==> config.mk <==
export PLATFORM = asap7
export DESIGN_NAME = sid_reg_writer_flat
export DESIGN_NICKNAME = d
export VERILOG_FILES = /design/src/rtl/sid_ctrl_pkg.sv /design/src/rtl/sid_reg_writer_if.sv /design/src/rtl/sid_cmd_fifo.sv /design/src/rtl/sid_reg_writer.sv /design/src/flat_wrapper.sv
export SDC_FILE = /design/constraint.sdc
export NUM_CORES = 1
export LEC_CHECK = 0
export ABC_AREA = 0
export BUFFER_PORTS_ARGS = -buffer_cell BUFx2_ASAP7_75t_R
export CAP_MARGIN = 20
export CORE_ASPECT_RATIO = 2
export CORE_MARGIN = 0.75
export CORE_UTILIZATION = 55
export CORNER = TC
export DETAILED_ROUTE_END_ITERATION = 6
export GPL_TIMING_DRIVEN = 0
export PLACE_DENSITY = 0.77
export RECOVER_POWER = 25
export SYNTH_ARGS = -nofsm -noshare
export SYNTH_HDL_FRONTEND = slang
export SYNTH_SLANG_ARGS = --single-unit
export TNS_END_PERCENT = 10
==> constraint.sdc <==
# times in ps, capacitances in fF
create_clock -name clk -period 510 [get_ports clk]
set_input_delay 25.5 -clock clk [delete_from_list [all_inputs] [get_ports clk]]
set_output_delay 25.5 -clock clk [all_outputs]
set_load 0.5 [all_outputs]
==> src/rtl/sid_ctrl_pkg.sv <==
// Shared definitions for the tt_um_sid register-write sequencer:
// register map, bus field positions, command record and FSM states.
package sid_ctrl_pkg;

  localparam logic [2:0] FREQ_LO  = 3'd0;
  localparam logic [2:0] FREQ_HI  = 3'd1;
  localparam logic [2:0] PW_LO    = 3'd2;
  localparam logic [2:0] PW_HI    = 3'd3;
  localparam logic [2:0] ATK_DEC  = 3'd4;
  localparam logic [2:0] SUS_REL  = 3'd5;
  localparam logic [2:0] WAV      = 3'd6;

  localparam logic [2:0] FC_LO    = 3'd0;
  localparam logic [2:0] FC_HI    = 3'd1;
  localparam logic [2:0] RES_FILT = 3'd2;
  localparam logic [2:0] MODE_VOL = 3'd3;

  localparam logic [1:0] VOICE_FILT = 2'd3;

  localparam int unsigned WE_BIT    = 7;
  localparam int unsigned VOICE_LSB = 3;

  typedef struct packed {
    logic [1:0] voice;
    logic [2:0] addr;
    logic [7:0] data;
  } sid_cmd_t;

  typedef enum logic [1:0] {
    ST_IDLE,
    ST_SETUP,
    ST_STROBE,
    ST_RECOV
  } wr_state_t;

  function automatic int unsigned max3(input int unsigned a, input int unsigned b,
                                       input int unsigned c);
    int unsigned m;
    m = (a > b) ? a : b;
    return (m > c) ? m : c;
  endfunction

endpackage

==> src/rtl/sid_reg_writer_if.sv <==
// Command handshake and tt_um_sid host bus of the register writer.
// The writer connects through the slave modport, its host through master.
interface sid_reg_writer_if #(
  parameter int unsigned DEPTH = 4
);
  localparam int unsigned LW = $clog2(DEPTH) + 1;

  logic          cmd_valid;
  logic          cmd_ready;
  logic [1:0]    cmd_voice;
  logic [2:0]    cmd_addr;
  logic [7:0]    cmd_data;
  logic          flush;
  logic [7:0]    bus_ui;
  logic [7:0]    bus_uio;
  logic          busy;
  logic          wr_done;
  logic [LW-1:0] level;

  modport master (
    output cmd_valid, cmd_voice, cmd_addr, cmd_data, flush,
    input  cmd_ready, bus_ui, bus_uio, busy, wr_done, level
  );

  modport slave (
    input  cmd_valid, cmd_voice, cmd_addr, cmd_data, flush,
    output cmd_ready, bus_ui, bus_uio, busy, wr_done, level
  );

endinterface

==> src/rtl/sid_cmd_fifo.sv <==
// Synchronous command FIFO with flush; level carries an extra bit so
// full and empty are distinguishable with wrapping pointers.
module sid_cmd_fifo
  import sid_ctrl_pkg::*;
#(
  parameter int unsigned DEPTH = 4
) (
  input  logic                   clk,
  input  logic                   rst_n,
  input  logic                   push,
  input  sid_cmd_t               push_data,
  input  logic                   pop,
  input  logic                   flush,
  output sid_cmd_t               head,
  output logic                   full,
  output logic                   empty,
  output logic [$clog2(DEPTH):0] level
);

  localparam int unsigned AW = $clog2(DEPTH);

  sid_cmd_t      mem [DEPTH];
  logic [AW-1:0] wr_ptr;
  logic [AW-1:0] rd_ptr;
  logic          push_ok;
  logic          pop_ok;

  assign full    = (level == (AW+1)'(DEPTH));
  assign empty   = (level == '0);
  assign head    = mem[rd_ptr];
  // flush overrides both sides so a same-edge accept or pop never lands
  assign push_ok = push && !full && !flush;
  assign pop_ok  = pop && !empty && !flush;

  always_ff @(posedge clk) begin
    if (push_ok) mem[wr_ptr] <= push_data;
  end

  always_ff @(posedge clk or negedge rst_n) begin
    if (!rst_n) begin
      wr_ptr <= '0;
      rd_ptr <= '0;
      level  <= '0;
    end else if (flush) begin
      wr_ptr <= '0;
      rd_ptr <= '0;
      level  <= '0;
    end else begin
      if (push_ok) wr_ptr <= wr_ptr + 1'b1;
      if (pop_ok)  rd_ptr <= rd_ptr + 1'b1;
      unique case ({push_ok, pop_ok})
        2'b10:   level <= level + 1'b1;
        2'b01:   level <= level - 1'b1;
        default: level <= level;
      endcase
    end
  end

endmodule

==> src/rtl/sid_reg_writer.sv <==
// Plays queued (voice, addr, data) commands onto the tt_um_sid host bus
// with setup / strobe / recovery timing; all bus outputs are registered.
module sid_reg_writer
  import sid_ctrl_pkg::*;
#(
  parameter int unsigned DEPTH      = 4,
  parameter int unsigned SETUP_CYC  = 1,
  parameter int unsigned STROBE_CYC = 2,
  parameter int unsigned RECOV_CYC  = 1
) (
  input  logic            clk,
  input  logic            rst_n,
  sid_reg_writer_if.slave bus
);

  localparam int unsigned CW = $clog2(max3(SETUP_CYC, STROBE_CYC, RECOV_CYC)) + 1;
  localparam logic [CW-1:0] SETUP_LD  = CW'(SETUP_CYC - 1);
  localparam logic [CW-1:0] STROBE_LD = CW'(STROBE_CYC - 1);
  localparam logic [CW-1:0] RECOV_LD  = CW'(RECOV_CYC - 1);

  wr_state_t             state;
  logic [CW-1:0]         cnt;
  logic                  we_q;
  logic                  wr_done_q;
  sid_cmd_t              cmd_q;
  sid_cmd_t              fifo_head;
  sid_cmd_t              push_data;
  logic                  fifo_full;
  logic                  fifo_empty;
  logic [$clog2(DEPTH):0] fifo_level;
  logic                  start;

  assign push_data = '{voice: bus.cmd_voice, addr: bus.cmd_addr, data: bus.cmd_data};

  sid_cmd_fifo #(.DEPTH(DEPTH)) u_fifo (
    .clk       (clk),
    .rst_n     (rst_n),
    .push      (bus.cmd_valid),
    .push_data (push_data),
    .pop       (start),
    .flush     (bus.flush),
    .head      (fifo_head),
    .full      (fifo_full),
    .empty     (fifo_empty),
    .level     (fifo_level)
  );

  // A new write begins from IDLE or on the final RECOV cycle (back-to-back)
  always_comb begin
    start = 1'b0;
    if (!fifo_empty && !bus.flush)
      start = (state == ST_IDLE) || ((state == ST_RECOV) && (cnt == '0));
  end

  always_ff @(posedge clk or negedge rst_n) begin
    if (!rst_n) begin
      state     <= ST_IDLE;
      cnt       <= '0;
      we_q      <= 1'b0;
      wr_done_q <= 1'b0;
      cmd_q     <= '0;
    end else begin
      wr_done_q <= 1'b0;
      unique case (state)
        ST_IDLE: begin
          if (start) begin
            cmd_q <= fifo_head;
            cnt   <= SETUP_LD;
            state <= ST_SETUP;
          end
        end
        ST_SETUP: begin
          if (cnt == '0) begin
            we_q  <= 1'b1;
            cnt   <= STROBE_LD;
            state <= ST_STROBE;
          end else begin
            cnt <= cnt - 1'b1;
          end
        end
        ST_STROBE: begin
          if (cnt == '0) begin
            we_q  <= 1'b0;
            cnt   <= RECOV_LD;
            state <= ST_RECOV;
          end else begin
            cnt <= cnt - 1'b1;
          end
        end
        ST_RECOV: begin
          if (cnt == '0) begin
            wr_done_q <= 1'b1;
            if (start) begin
              cmd_q <= fifo_head;
              cnt   <= SETUP_LD;
              state <= ST_SETUP;
            end else begin
              state <= ST_IDLE;
            end
          end else begin
            cnt <= cnt - 1'b1;
          end
        end
        default: state <= ST_IDLE;
      endcase
    end
  end

  always_comb begin
    bus.bus_ui                      = '0;
    bus.bus_ui[WE_BIT]              = we_q;
    bus.bus_ui[VOICE_LSB +: 2]      = cmd_q.voice;
    bus.bus_ui[VOICE_LSB-1:0]       = cmd_q.addr;
  end

  assign bus.bus_uio   = cmd_q.data;
  assign bus.cmd_ready = !fifo_full;
  assign bus.level     = fifo_level;
  assign bus.wr_done   = wr_done_q;
  assign bus.busy      = (state != ST_IDLE) || (fifo_level != '0);

endmodule

==> src/flat_wrapper.sv <==
// flat-port wrapper written by rule: the top's interface ports become plain ports
module sid_reg_writer_flat import sid_ctrl_pkg::*;
#(
  parameter int unsigned DEPTH      = 4,
  parameter int unsigned SETUP_CYC  = 1,
  parameter int unsigned STROBE_CYC = 2,
  parameter int unsigned RECOV_CYC  = 1
)
  (clk, rst_n, bus_cmd_valid, bus_cmd_voice, bus_cmd_addr, bus_cmd_data, bus_flush, bus_cmd_ready, bus_bus_ui, bus_bus_uio, bus_busy, bus_wr_done, bus_level);
  sid_reg_writer_if #(.DEPTH(DEPTH)) bus_i ();
  input  logic clk;
  input  logic rst_n;
  input wire logic [$bits(bus_i.cmd_valid)-1:0] bus_cmd_valid;
  input wire logic [$bits(bus_i.cmd_voice)-1:0] bus_cmd_voice;
  input wire logic [$bits(bus_i.cmd_addr)-1:0] bus_cmd_addr;
  input wire logic [$bits(bus_i.cmd_data)-1:0] bus_cmd_data;
  input wire logic [$bits(bus_i.flush)-1:0] bus_flush;
  output wire logic [$bits(bus_i.cmd_ready)-1:0] bus_cmd_ready;
  output wire logic [$bits(bus_i.bus_ui)-1:0] bus_bus_ui;
  output wire logic [$bits(bus_i.bus_uio)-1:0] bus_bus_uio;
  output wire logic [$bits(bus_i.busy)-1:0] bus_busy;
  output wire logic [$bits(bus_i.wr_done)-1:0] bus_wr_done;
  output wire logic [$bits(bus_i.level)-1:0] bus_level;
  assign bus_i.cmd_valid = bus_cmd_valid;
  assign bus_i.cmd_voice = bus_cmd_voice;
  assign bus_i.cmd_addr = bus_cmd_addr;
  assign bus_i.cmd_data = bus_cmd_data;
  assign bus_i.flush = bus_flush;
  assign bus_cmd_ready = bus_i.cmd_ready;
  assign bus_bus_ui = bus_i.bus_ui;
  assign bus_bus_uio = bus_i.bus_uio;
  assign bus_busy = bus_i.busy;
  assign bus_wr_done = bus_i.wr_done;
  assign bus_level = bus_i.level;
  sid_reg_writer #(.DEPTH(DEPTH), .SETUP_CYC(SETUP_CYC), .STROBE_CYC(STROBE_CYC), .RECOV_CYC(RECOV_CYC)) u_core (.clk(clk), .rst_n(rst_n), .bus(bus_i));
endmodule
==> results of run 1 <==
==> critical path, delay by kind of cell, from the launching register on <==
| family | cells | cell delay (ps) |
|---|---|---|
| buffers and inverters | 2 | 49 |
| AO/OA/AOI/OAI | 2 | 48 |
| flip-flops | 1 | 89 |
| AND/OR/NAND/NOR | 3 | 87 |
==> registers in the layout, summed over array words and instances (netlist names) <==
register	count
u_core.we_q	1
u_core.bus.bus_uio	8
u_core.bus.wr_done	1
u_core.u_fifo.rd_ptr	2
u_core.u_fifo.mem	52
u_core.state	2
u_core.u_fifo.wr_ptr	2
u_core.bus.bus_ui	5
u_core.cnt	2
u_core.u_fifo.level	3
==> metal layers <==
metal | track usage (%) | share of wire (%)
M6 | 0 | 0
M4 | 2.32 | 6.8
M2 | 19.3 | 37
M3 | 20.3 | 53
M5 | 3.02 | 2.9
M7 | 0 | 0
==> final cells by class <==
cell class | instances | area (um^2) | area share [%]
Inverter | 53 | 2.32 | 3.57
Multi-Input combinational cell | 239 | 23.8 | 36.7
Timing Repair Buffer | 53 | 3.86 | 5.94
Tie cell | 28 | 1.22 | 1.88
Tap cell | 104 | 3.03 | 4.66
Clock inverter | 3 | 0.219 | 0.336
Clock buffer | 13 | 2.07 | 3.18
Sequential cell | 78 | 25.0 | 38.5
Buffer | 27 | 3.44 | 5.29
==> cells in the final DEF, fill, tap and decap left out, drive strengths merged, types with 4 or more instances in the layout <==
master / n
INV: 56
OR2: 5
AND4: 4
DFFHQN: 52
XNOR2: 5
OA211: 27
NOR2: 29
NAND2: 46
AOI21: 13
AO21: 45
AND2: 18
DFFASRHQN: 26
BUF: 93
TIEHI: 26
OA21: 29
AND3: 7
==> power by group through the flow <==
stage | combinational [mW] | clock (mW) | sequential (mW)
finish | 0.301 | 0.147 | 0.313
global route | 0.317 | 0.153 | 0.316
CTS | 0.301 | 0.147 | 0.313
detailed placement | 0.298 | 0 | 0.320
global placement | 0.296 | 0 | 0.320
floorplan | 0.252 | 0 | 0.315
==> synthesized netlist by cell type, types with 2 or more instances <==
cell / number / area (um^2)
AOI21x1: 13 / 1.52
AND4x1: 4 / 0.408
OA211x2: 27 / 3.15
BUFx12f: 4 / 1.05
AOI211x1: 2 / 0.350
OAI21x1: 2 / 0.233
OR4x1: 2 / 0.204
BUFx3: 3 / 0.262
NAND2x1: 45 / 3.94
OR3x1: 2 / 0.175
DFFASRHQNx1: 26 / 9.86
BUFx2: 10 / 0.729
AND2x2: 17 / 1.49
OA21x2: 29 / 2.96
INVx1: 53 / 2.32
BUFx4f: 2 / 0.233
DFFHQNx1: 52 / 15.2
OR2x2: 5 / 0.437
AND3x1: 6 / 0.525
AO21x2: 14 / 1.43
AO21x1: 31 / 2.71
XNOR2x2: 5 / 0.802
NOR2x1: 28 / 2.45
BUFx6f: 8 / 1.17
==> repair_timing <==
action / CTS / global route
endpoints found under the setup margin: 0 / 0
endpoints found under the hold margin: 79 / 0
hold buffers: 17 / 0
==> worst max-delay path by stage <==
stage,from,endpoint,slack [ps]
after floorplan,u_core.u_fifo.level[0]$_DFFE_PN0P_,u_core.u_fifo.mem[1][10]$_DFFE_PP_,245
after global placement,u_core.u_fifo.level[0]$_DFFE_PN0P_,u_core.u_fifo.mem[3][8]$_DFFE_PP_,225
after detailed placement,u_core.u_fifo.level[0]$_DFFE_PN0P_,u_core.u_fifo.mem[3][7]$_DFFE_PP_,225
after CTS,u_core.u_fifo.level[0]$_DFFE_PN0P_,u_core.u_fifo.mem[3][7]$_DFFE_PP_,224
after global routing,u_core.u_fifo.level[0]$_DFFE_PN0P_,u_core.u_fifo.mem[3][7]$_DFFE_PP_,214
final,u_core.u_fifo.level[0]$_DFFE_PN0P_,u_core.u_fifo.mem[3][7]$_DFFE_PP_,220
==> logic make-up (layout without fill, tap and decap cells) <==
kind of cell | count (synthesis) | in the layout | share of synthesized area [%]
AOI/OAI and AO/OA | 120 | 120 | 23.1
xor gates and xnor gates | 5 | 5 | 1.47
adders and majority gates | 1 | 1 | 0.240
buffers and inverters | 80 | 149 | 10.5
DFF | 78 | 78 | 45.7
other | 2 | 28 | 0.160
and+or+nand+nor | 113 | 113 | 18.8
==> through the flow <==
stage / hold WS [ps] / power, mW / std cells / setup WS, ps
floorplan: 4.34 / 0.568 / 425 / 245
global placement: 48.3 / 0.616 / 565 / 225
detailed placement: 48.0 / 0.618 / 565 / 225
CTS: 2.14 / 0.762 / 598 / 224
global route: 0.564 / 0.786 / 598 / 214
finish: 3.47 / 0.760 / 598 / 220
==> results by group, run 1 <==
Outcome
  • Status: complete, no violations

GRT
  • First-pass GRT wire length: 1.56 mm
  • GR Util All Layers: 9.25%
  • Vias in the first global route: 3,316
  • Largest net degree at the start of global routing: 27
  • Total grt overflow: 0

Routing
  • DRT Pass-1 Iters: 4
  • M4 Routed Length: 66 um
  • Number of remaining DRC errors: 0
  • Initial drt markers: 78
  • M3 wire length: 510 um
  • Routed via count: 3,578
  • Routed WL: 966 um
  • WL M2: 361 um
  • Vias/cell: 5.98
  • Wirelength per Cell: 1.62 um
  • Antenna-violating nets left: 0

Final layout
  • P&R area growth vs syn: 18.9%
  • Layout cell share with drive strength beyond 1: 40.3%
  • Nets: 506
  • Utilization after layout: 66.0%
  • Fillcell total: 560
  • Fin area: 65.0 um^2
  • Ant diodes: 0

Timing
  • Final Setup Violations: 0
  • Slew @ Worst Pin: 114 ps
  • Clk_skew: 3.92 ps
  • Fin. max-slew vios: 0
  • Fin. Hold Viols: 0
  • RSZ-0062 raised after global routing: no
  • Setup TNS: 0 ps
  • Final Cycle Share: 56.9%
  • Max_slew headroom: 64.5%
  • Fmax: 3450 MHz
  • Fin crit period: 290 ps

Power and ir drop
  • P_leak: 53.3 nW
  • Combinational share of power: 39.6%
  • Cell Int Power: 526 uW
  • Sequential power share: 41.1%
  • Sw power: 234 uW
  • Switching share of power: 30.8%
  • Worst VDD drop: 2.91 mV
  • Power Dens Cells: 11,700 nW/um^2
  • Clock power share: 19.3%

Job
  • Max Cap Viol: 0

Worst setup path
  • CP max FO: 10
  • R2r worst-path depth: 7
  • Crit Path Class: register to register
  • R2R Setup Slk: 220 ps
  • Worst-path cell chain: NAND2x2 -> OAI21x1 -> OR4x1 -> BUFx6f -> BUFx12f -> NAND2x1 -> OA21x2
  • Crit path largest cell delay: 89 ps
  • R2r endpoint: u_core.u_fifo.mem[3][7]$_DFFE_PP_
  • Crit path DAT: 341 ps
  • Critical Path RT: 561 ps
  • R2r startpoint: u_core.u_fifo.level[0]$_DFFE_PN0P_
  • CP startpoint kind: register
  • Setup crit end kind: register
  • Critical path's slowest cell: DFFASRHQNx1

CTS
  • Clk sinks: 78
  • H-tree levels: 3
  • TritonCTS buffer count: 9
  • Clk root buf: BUFx4
  • CTS tree: built
  • PostCTS Resize Cnt: 0
  • Worst skew pair latency: 63 ps
  • CTS clk-pin slew, worst paths: 25 ps
  • CTS max path bufs: 2
  • # Post-CTS Setup Buffers: 0

Place
  • DP Area: 61.5 um^2
  • Buffers on Ports: 36
  • Routability cong.: 0.534
  • DP Wirelength: 654 um

Die
  • Die area: 133 um^2
  • Die Ht: 15.6 um
  • Die W: 8.55 um
  • Row Count: 52
  • Initial Utilization: 55.5%
  • I/O pins: 39
  • Core area: 98.6 um^2

Synthesis
  • Mapped Avg Cell Area: 0.137 um^2
  • Sequential element share of the synthesized area: 45.7%
  • Top FF cell, synth: DFFHQNx1
  • Yosys warns: 1
  • Yosys reg bits: 78
  • Netlist cell types: 33
  • Cells after Synth: 399
  • Post-synthesis async set-or-reset flop share: 33.3%
  • Post-synthesis cell area: 54.7 um^2

Worst hold path
  • Hold Crit Depth: 3
  • Worst hold path endpoint: u_core.u_fifo.mem[0][0]$_DFFE_PP_
  • Hold path startpoint: bus_cmd_data[0]
  • Hold crit path type: input pin to register
No activity file was read; power rests on OpenSTA's default activity.
==> run 2, diff against run 1 <==
- CORE_UTILIZATION: 55 -> 54
- PLACE_DENSITY: 0.77 -> 0.79
- clock period: 510 -> 235 ps (I/O delays scaled with it)
==> run 2 against run 1 <==
Net effect: sequential cell count stayed put; the run now ends with negative setup slack unresolved; non-clock buffer count is 43 higher; critical endpoint is now u_core.u_fifo.mem[2][11]$_DFFE_PP_; combinational power is 140% higher.
==> results by group, run 2 (synthesis results as in run 1) <==
Routing
  • Number of remaining DRC errors: 0 (unchanged)
  • Routed via count: 3,825 (+6.9%)
  • Wirelength per Cell: 1.67 um (+3.4%)
  • DRT Pass-1 Iters: 4 (unchanged)
  • M4 Routed Length: 63 um (-4.5%)
  • Initial drt markers: 81 (+3.8%)
  • M3 wire length: 630 um (+24%)
  • Vias/cell: 5.97 (-0.27%)
  • Antenna-violating nets left: 0 (unchanged)
  • WL M2: 343 um (-5.0%)
  • Routed WL: 1.07 mm (+11%)

Final layout
  • Fillcell total: 546 (-2.5%)
  • Largest register FFs: 52 (unchanged)
  • Layout cell share with drive strength beyond 1: 45.6% (+5.3 points)
  • Layout Cells excl Fill: 641 (+7.2%)
  • P&R area growth vs syn: 26.1%
  • Most frequent cells in the layout: BUFx2 (75), INVx1 (53), DFFHQNx1 (52)
  • Commonest non-fill, non-tap cell in the layout: BUFx2
  • Nets: 549 (+8.5%)
  • Fin area: 69.0 um^2 (+6.1%)
  • Ant diodes: 0 (unchanged)
  • Most flop-heavy register: u_core.u_fifo.mem

Worst setup path
  • CP max FO: 10 (unchanged)
  • Crit Path Class: register to register
  • Worst-path cell chain: NAND2x2 -> OA21x2 -> AND4x1 -> BUFx6f -> BUFx12f -> NOR2x1 -> AO21x2
  • Crit path largest cell delay: 83 ps (-6 ps)
  • CP startpoint kind: register
  • Critical path's slowest cell: DFFASRHQNx1
  • R2r worst-path depth: 7 (unchanged)
  • Crit path DAT: 325 ps (-16 ps)
  • Setup crit end kind: register
  • Critical Path RT: 295 ps (-266 ps)

Die
  • Die area: 136 um^2 (+1.6%)
  • Core area: 99.3 um^2 (+0.77%)
  • Die W: 8.62 um (+0.76%)
  • Row Count: 52 (unchanged)
  • I/O pins: 39 (unchanged)
  • Initial Utilization: 55.1% (-0.42 points)
  • Die Ht: 15.7 um (+0.83%)

GRT
  • GR Util All Layers: 10.1% (+0.82 points)
  • Vias in the first global route: 3,704 (+12%)
  • Largest net degree at the start of global routing: 27 (unchanged)
  • Total grt overflow: 0 (unchanged)
  • First-pass GRT wire length: 1.72 mm (+10%)

Place
  • DP Area: 61.5 um^2 (unchanged)
  • Dpl cells: 565 (unchanged)
  • Post-place setup slack: -53.6 ps (-279 ps)
  • Routability cong.: 0.565 (+5.7%)
  • Buffers on Ports: 36 (unchanged)
  • DP Wirelength: 756 um (+16%)

CTS
  • Worst skew pair latency: 63 ps (about the same)
  • CTS clk-pin slew, worst paths: 24 ps (about the same)
  • CTS tree: built
  • TritonCTS buffer count: 9 (unchanged)
  • H-tree levels: 3 (unchanged)
  • Clk sinks: 78 (unchanged)
  • CTS max path bufs: 2 (unchanged)
  • Clk root buf: BUFx4

Power and ir drop
  • Sequential power share: 40.9% (-0.2 points)
  • Sw power: 528 uW (+130%)
  • Combinational share of power: 44.7% (+5.1 points)
  • Worst VDD drop: 5.67 mV (+95%)
  • P_leak: 60.3 nW (+13%)
  • Clock power share: 14.4% (-4.9 points)
  • Final Power: 1.65 mW (+120%)
  • Power Dens Cells: 23,900 nW/um^2 (+100%)
  • Switching share of power: 32.1% (+1.3 points)
  • Cell Int Power: 1.12 mW (+110%)

Timing
  • Slew @ Worst Pin: 116 ps (+2.41 ps)
  • Fmax: 3770 MHz (+9.4%)
  • Fin. Hold Viols: 0 (unchanged)
  • Final hold slack: 2.81 ps (-0.658 ps)
  • Fin crit period: 265 ps (-25.0 ps)
  • Final Cycle Share: 113% (+56 points)
  • Final worst-path setup slack: -30.2 ps (-250 ps)
  • Fin. max-slew vios: 0 (unchanged)
  • Final Setup Violations: 72 (+72)
  • RSZ-0062 raised after global routing: yes
  • Max_slew headroom: 63.7% (-0.75 points)
  • Clk_skew: 4.38 ps (+0.459 ps)

Job
  • Max Cap Viol: 0 (unchanged)

Worst hold path
  • Hold crit path type: input pin to register
  • Hold Crit Depth: 4 (+1)

Outcome
  • Failing checks: negative setup slack
  • Status: finished with violations
==> run 2: cell types whose count changed in the layout (fill, tap and decap cells not counted), sizes merged <==
cell,before,now
BUF,93,135
INV,56,57
==> run 2: path summary, 6_finish.rpt <==
check	from	endpoint	slack, ps
setup / recovery	u_core.u_fifo.level[0]$_DFFE_PN0P_	u_core.u_fifo.mem[2][11]$_DFFE_PP_	-30
hold / removal	bus_cmd_valid	u_core.u_fifo.level[1]$_DFFE_PN0P_	3
setup reg to reg	u_core.u_fifo.level[0]$_DFFE_PN0P_	u_core.u_fifo.mem[2][11]$_DFFE_PP_	-30
hold reg to reg	u_core.bus.bus_uio[4]$_DFFE_PN0P_	u_core.bus.bus_uio[4]$_DFFE_PN0P_	56
max in group asynchronous	rst_n	u_core.u_fifo.wr_ptr[0]$_DFFE_PN0P_	193
min in group asynchronous	rst_n	u_core.bus.bus_ui[0]$_DFFE_PN0P_	8
==> run 2: through the flow <==
| step | utilization [%] | setup TNS [ps] |
|---|---|---|
| floorplan | - | -1281 |
| global placement | 61.9 | -2566 |
| detailed placement | 61.9 | -2793 |
| CTS | 68.6 | -1553 |
| global route | 69.5 | -2137 |
| finish | 69.5 | -1763 |
==> run 2: cell type report <==
cell class              count  area, um^2  share of cell area (%)
plain buffers              27        3.65                    5.28
clock buffers              12        1.31                    1.90
clock inverters             4       0.262                   0.380
inverters                  53        2.33                    3.38
multi-input cells         239        24.0                    34.8
flip-flops and latches     78        25.0                    36.3
well taps                 104        3.03                    4.40
tie cells                  28        1.22                    1.78
repair buffers             96        8.14                    11.8
==> run 2: layer usage <==
metal,part of all wire (%),GRT usage [%],up-vias
M1,-,-,1530
M2,32,17.6,2097
M4,5.9,2.45,32
M7,0,0,-
M5,3.1,2.88,0
M3,59,25.2,166
M6,0,0,0
==> run 2: what timing repair did <==
item | 4_1_cts | 5_1_grt
setup buffers | 22 | 5
resized for setup | 17 | 6
endpoints found under the setup margin | 71 | 75
hold endpoints to repair | 79 | 0
hold buffers | 31 | 0
cloned | 1 | 1
pin swaps | 18 | 5
==> run 2: critical path: cells and delay by family (launching register included) <==
family	cells	cell delay [ps]
flops	1	83
simple gates	3	74
compound gates	2	55
buf+inv	2	46
==> run 2: power by group through the flow <==
stage / Combinational, mW / Sequential [mW] / Clock [mW]
final: 0.736 / 0.675 / 0.237
after global routing: 0.771 / 0.684 / 0.250
after CTS: 0.729 / 0.676 / 0.238
after detailed placement: 0.653 / 0.696 / 0
after global placement: 0.646 / 0.693 / 0
after floorplan: 0.547 / 0.684 / 0
==> run 3, diff against run 2 <==
- TNS_END_PERCENT: 10 -> 30
==> run 3 against run 2 <==
Net effect: the run still ends with negative setup slack unresolved; critical path depth did not move; count of clock-buffer cells in the layout rose by 2; setup slack improved by 1.3 ps; critical endpoint is now u_core.u_fifo.mem[3][12]$_DFFE_PP_; design area rose by 2.2%; first-iteration DRC count fell by 33%; routed wire length rose by 6.1%; core utilization rose by 1.5 points; sequential power rose by 0.6%; via count rose by 2.4%.
==> results by group, run 3 (synthesis results as in run 1) <==
Power and ir drop
  • Worst VDD drop: 5.42 mV (-4.4%)
  • Combinational share of power: 45.4% (+0.7 points)
  • Switching share of power: 31.7% (-0.32 points)
  • Clock power share: 14.2% (-0.2 points)
  • Power Dens Cells: 23,900 nW/um^2 (about the same)
  • Sequential power share: 40.4% (-0.5 points)
  • P_leak: 63.5 nW (+5.2%)
  • Sw power: 534 uW (+1.1%)
  • Cell Int Power: 1.15 mW (+2.6%)

Final layout
  • P&R area growth vs syn: 28.8%
  • Layout Cells excl Fill: 644 (+0.47%)
  • Nets: 553 (+0.73%)
  • Fillcell total: 541 (-0.92%)
  • Most frequent cells in the layout: BUFx2 (76), INVx1 (54), DFFHQNx1 (52)
  • Most flop-heavy register: u_core.u_fifo.mem
  • Ant diodes: 0 (unchanged)
  • Largest register FFs: 52 (unchanged)
  • Layout cell share with drive strength beyond 1: 47.2% (+1.6 points)
  • Utilization after layout: 70.9% (+1.5 points)
  • FF/Latch Area: 25.0 um^2 (unchanged)
  • Commonest non-fill, non-tap cell in the layout: BUFx2
  • Footprint of the multi-input gates: 24.5 um^2 (+1.9%)
  • Fin area: 70.5 um^2 (+2.2%)

Routing
  • Vias/cell: 6.08 (+1.9%)
  • Initial drt markers: 54 (-33%)
  • Wirelength per Cell: 1.76 um (+5.6%)
  • DRT Pass-1 Iters: 4 (unchanged)
  • Number of remaining DRC errors: 0 (unchanged)
  • Routed via count: 3,916 (+2.4%)
  • Antenna-violating nets left: 0 (unchanged)
  • Routed WL: 1.14 mm (+6.1%)

Timing
  • Slew @ Worst Pin: 115 ps (-0.994 ps)
  • Fin. max-slew vios: 0 (unchanged)
  • Final Cycle Share: 112% (-0.56 points)
  • Fmax: 3790 MHz (+0.50%)
  • Final Setup Violations: 72 (unchanged)
  • Max_slew headroom: 64.1% (+0.31 points)
  • Clk_skew: 3.99 ps (-0.396 ps)
  • Setup TNS: -1362 ps (+401 ps)
  • Fin crit period: 264 ps (-1.32 ps)
  • RSZ-0062 raised after global routing: yes
  • Fin. Hold Viols: 0 (unchanged)
  • Final worst-path setup slack: -28.9 ps (+1.32 ps)

Place
  • Routability cong.: 0.546 (-3.3%)
  • DP Wirelength: 775 um (+2.5%)
  • Post-place setup slack: -56.9 ps (-3.31 ps)
  • Dpl cells: 565 (unchanged)
  • Buffers on Ports: 36 (unchanged)
  • DP Area: 61.8 um^2 (+0.57%)

Worst setup path
  • Setup crit end kind: register
  • Crit path DAT: 316 ps (-10 ps)
  • CP max FO: 6 (-4)
  • Setup crit end: u_core.u_fifo.mem[3][12]$_DFFE_PP_
  • R2r worst-path depth: 7 (unchanged)
  • Crit Path Class: register to register
  • CP startpoint kind: register
  • R2r startpoint: u_core.u_fifo.level[1]$_DFFE_PN0P_
  • Crit. Startpoint: u_core.u_fifo.level[1]$_DFFE_PN0P_
  • Critical Path RT: 287 ps (-8 ps)
  • R2r endpoint: u_core.u_fifo.mem[3][12]$_DFFE_PP_
  • R2R Setup Slk: -29 ps (about the same)

Outcome
  • Status: finished with violations
  • Failing checks: negative setup slack

CTS
  • CTS max path bufs: 2 (unchanged)
  • Worst skew pair latency: 63 ps (about the same)
  • Clk root buf: BUFx4
  • TritonCTS buffer count: 9 (unchanged)
  • Clk sinks: 78 (unchanged)
  • CTS clk-pin slew, worst paths: 23 ps (about the same)
  • H-tree levels: 3 (unchanged)
  • CTS tree: built

Die
  • Initial Utilization: 55.1% (unchanged)
  • Die W: 8.62 um (unchanged)
  • Die area: 136 um^2 (unchanged)
  • I/O pins: 39 (unchanged)
  • Die Ht: 15.7 um (unchanged)
  • Row Count: 52 (unchanged)
  • Core area: 99.3 um^2 (unchanged)

Worst hold path
  • Hold path startpoint: bus_cmd_data[4]
  • Hold crit path type: input pin to register

GRT
  • Vias in the first global route: 3,791 (+2.3%)
  • GR Util All Layers: 10.8% (+0.72 points)
  • Largest net degree at the start of global routing: 27 (unchanged)
  • Total grt overflow: 0 (unchanged)
  • First-pass GRT wire length: 1.82 mm (+5.9%)

Job
  • Max Cap Viol: 0 (unchanged)
==> run 3: cell count changes in the layout (fill, tap and decap cells not counted), moves of 3 or more <==
cell,delta
BUFx12f,+4
NAND2x1,-8
INVx3,-3
NAND2x2,+8
==> run 3: what timing repair did <==
action / 4_1_cts / 5_1_grt
resized for setup: 16 / 14
pin swaps: 23 / 9
setup buffers: 26 / 4
hold buffers: 31 / 0
setup endpoints to repair: 71 / 72
hold endpoints to repair: 79 / 0
gates cloned: 3 / 0
==> run 3: stage by stage <==
stage | hold slack (ps) | power (mW)
3_3_place_gp | 34.1 | 1.34
3_5_place_dp | 33.3 | 1.35
5_1_grt | 3.24 | 1.74
2_1_floorplan | -9.41 | 1.23
6_report | 5.50 | 1.68
4_1_cts | 2.50 | 1.66
==> run 3: how the worst min path moves through the flow <==
stage                                                      to  cells after the start  slack (ps)
after floorplan              u_core.bus.bus_ui[0]$_DFFE_PN0P_                      0          -9
after global placement           u_core.bus.wr_done$_DFF_PN0_                      1          34
after detailed placement         u_core.bus.wr_done$_DFF_PN0_                      1          33
after CTS                 u_core.u_fifo.wr_ptr[0]$_DFFE_PN0P_                      5           2
after global routing        u_core.u_fifo.mem[2][0]$_DFFE_PP_                      4           3
final                       u_core.u_fifo.mem[2][4]$_DFFE_PP_                      4           6
==> run 3: critical path, cell delays in order, from the launching register on <==
cell	delay (ps)
DFFASRHQNx1	78
NAND2x2	25
OAI21x1	19
OR4x1	41
BUFx6f	25
BUFx12f	23
NAND2x1	12
OA21x2	23
==> run 3: area by class of cell <==
class                           instances  area share (%)
Sequential cell                        78            35.5
Multi-Input combinational cell        239            34.7
Timing Repair Buffer                  100            12.7
Buffer                                 27            5.50
Tap cell                              104            4.30
Inverter                               53            3.29
Clock buffer                           14            2.17
Tie cell                               28            1.74
Clock inverter                          1          0.0621
==> run 3: power groups by stage <==
| stage | sequential, mW | clock [mW] | combinational, mW |
|---|---|---|---|
| finish | 0.679 | 0.240 | 0.764 |
| global route | 0.688 | 0.252 | 0.802 |
| CTS | 0.676 | 0.239 | 0.740 |
| detailed placement | 0.696 | 0 | 0.656 |
| global placement | 0.693 | 0 | 0.646 |
| floorplan | 0.684 | 0 | 0.549 |
==> run 3: routing by layer <==
metal  track usage, %  routed length (um)
M2               18.9                 347
M3               27.1                 686
M4               2.48                  69
M5               3.15                  33
M6                  0                   0
M7                  0                   0
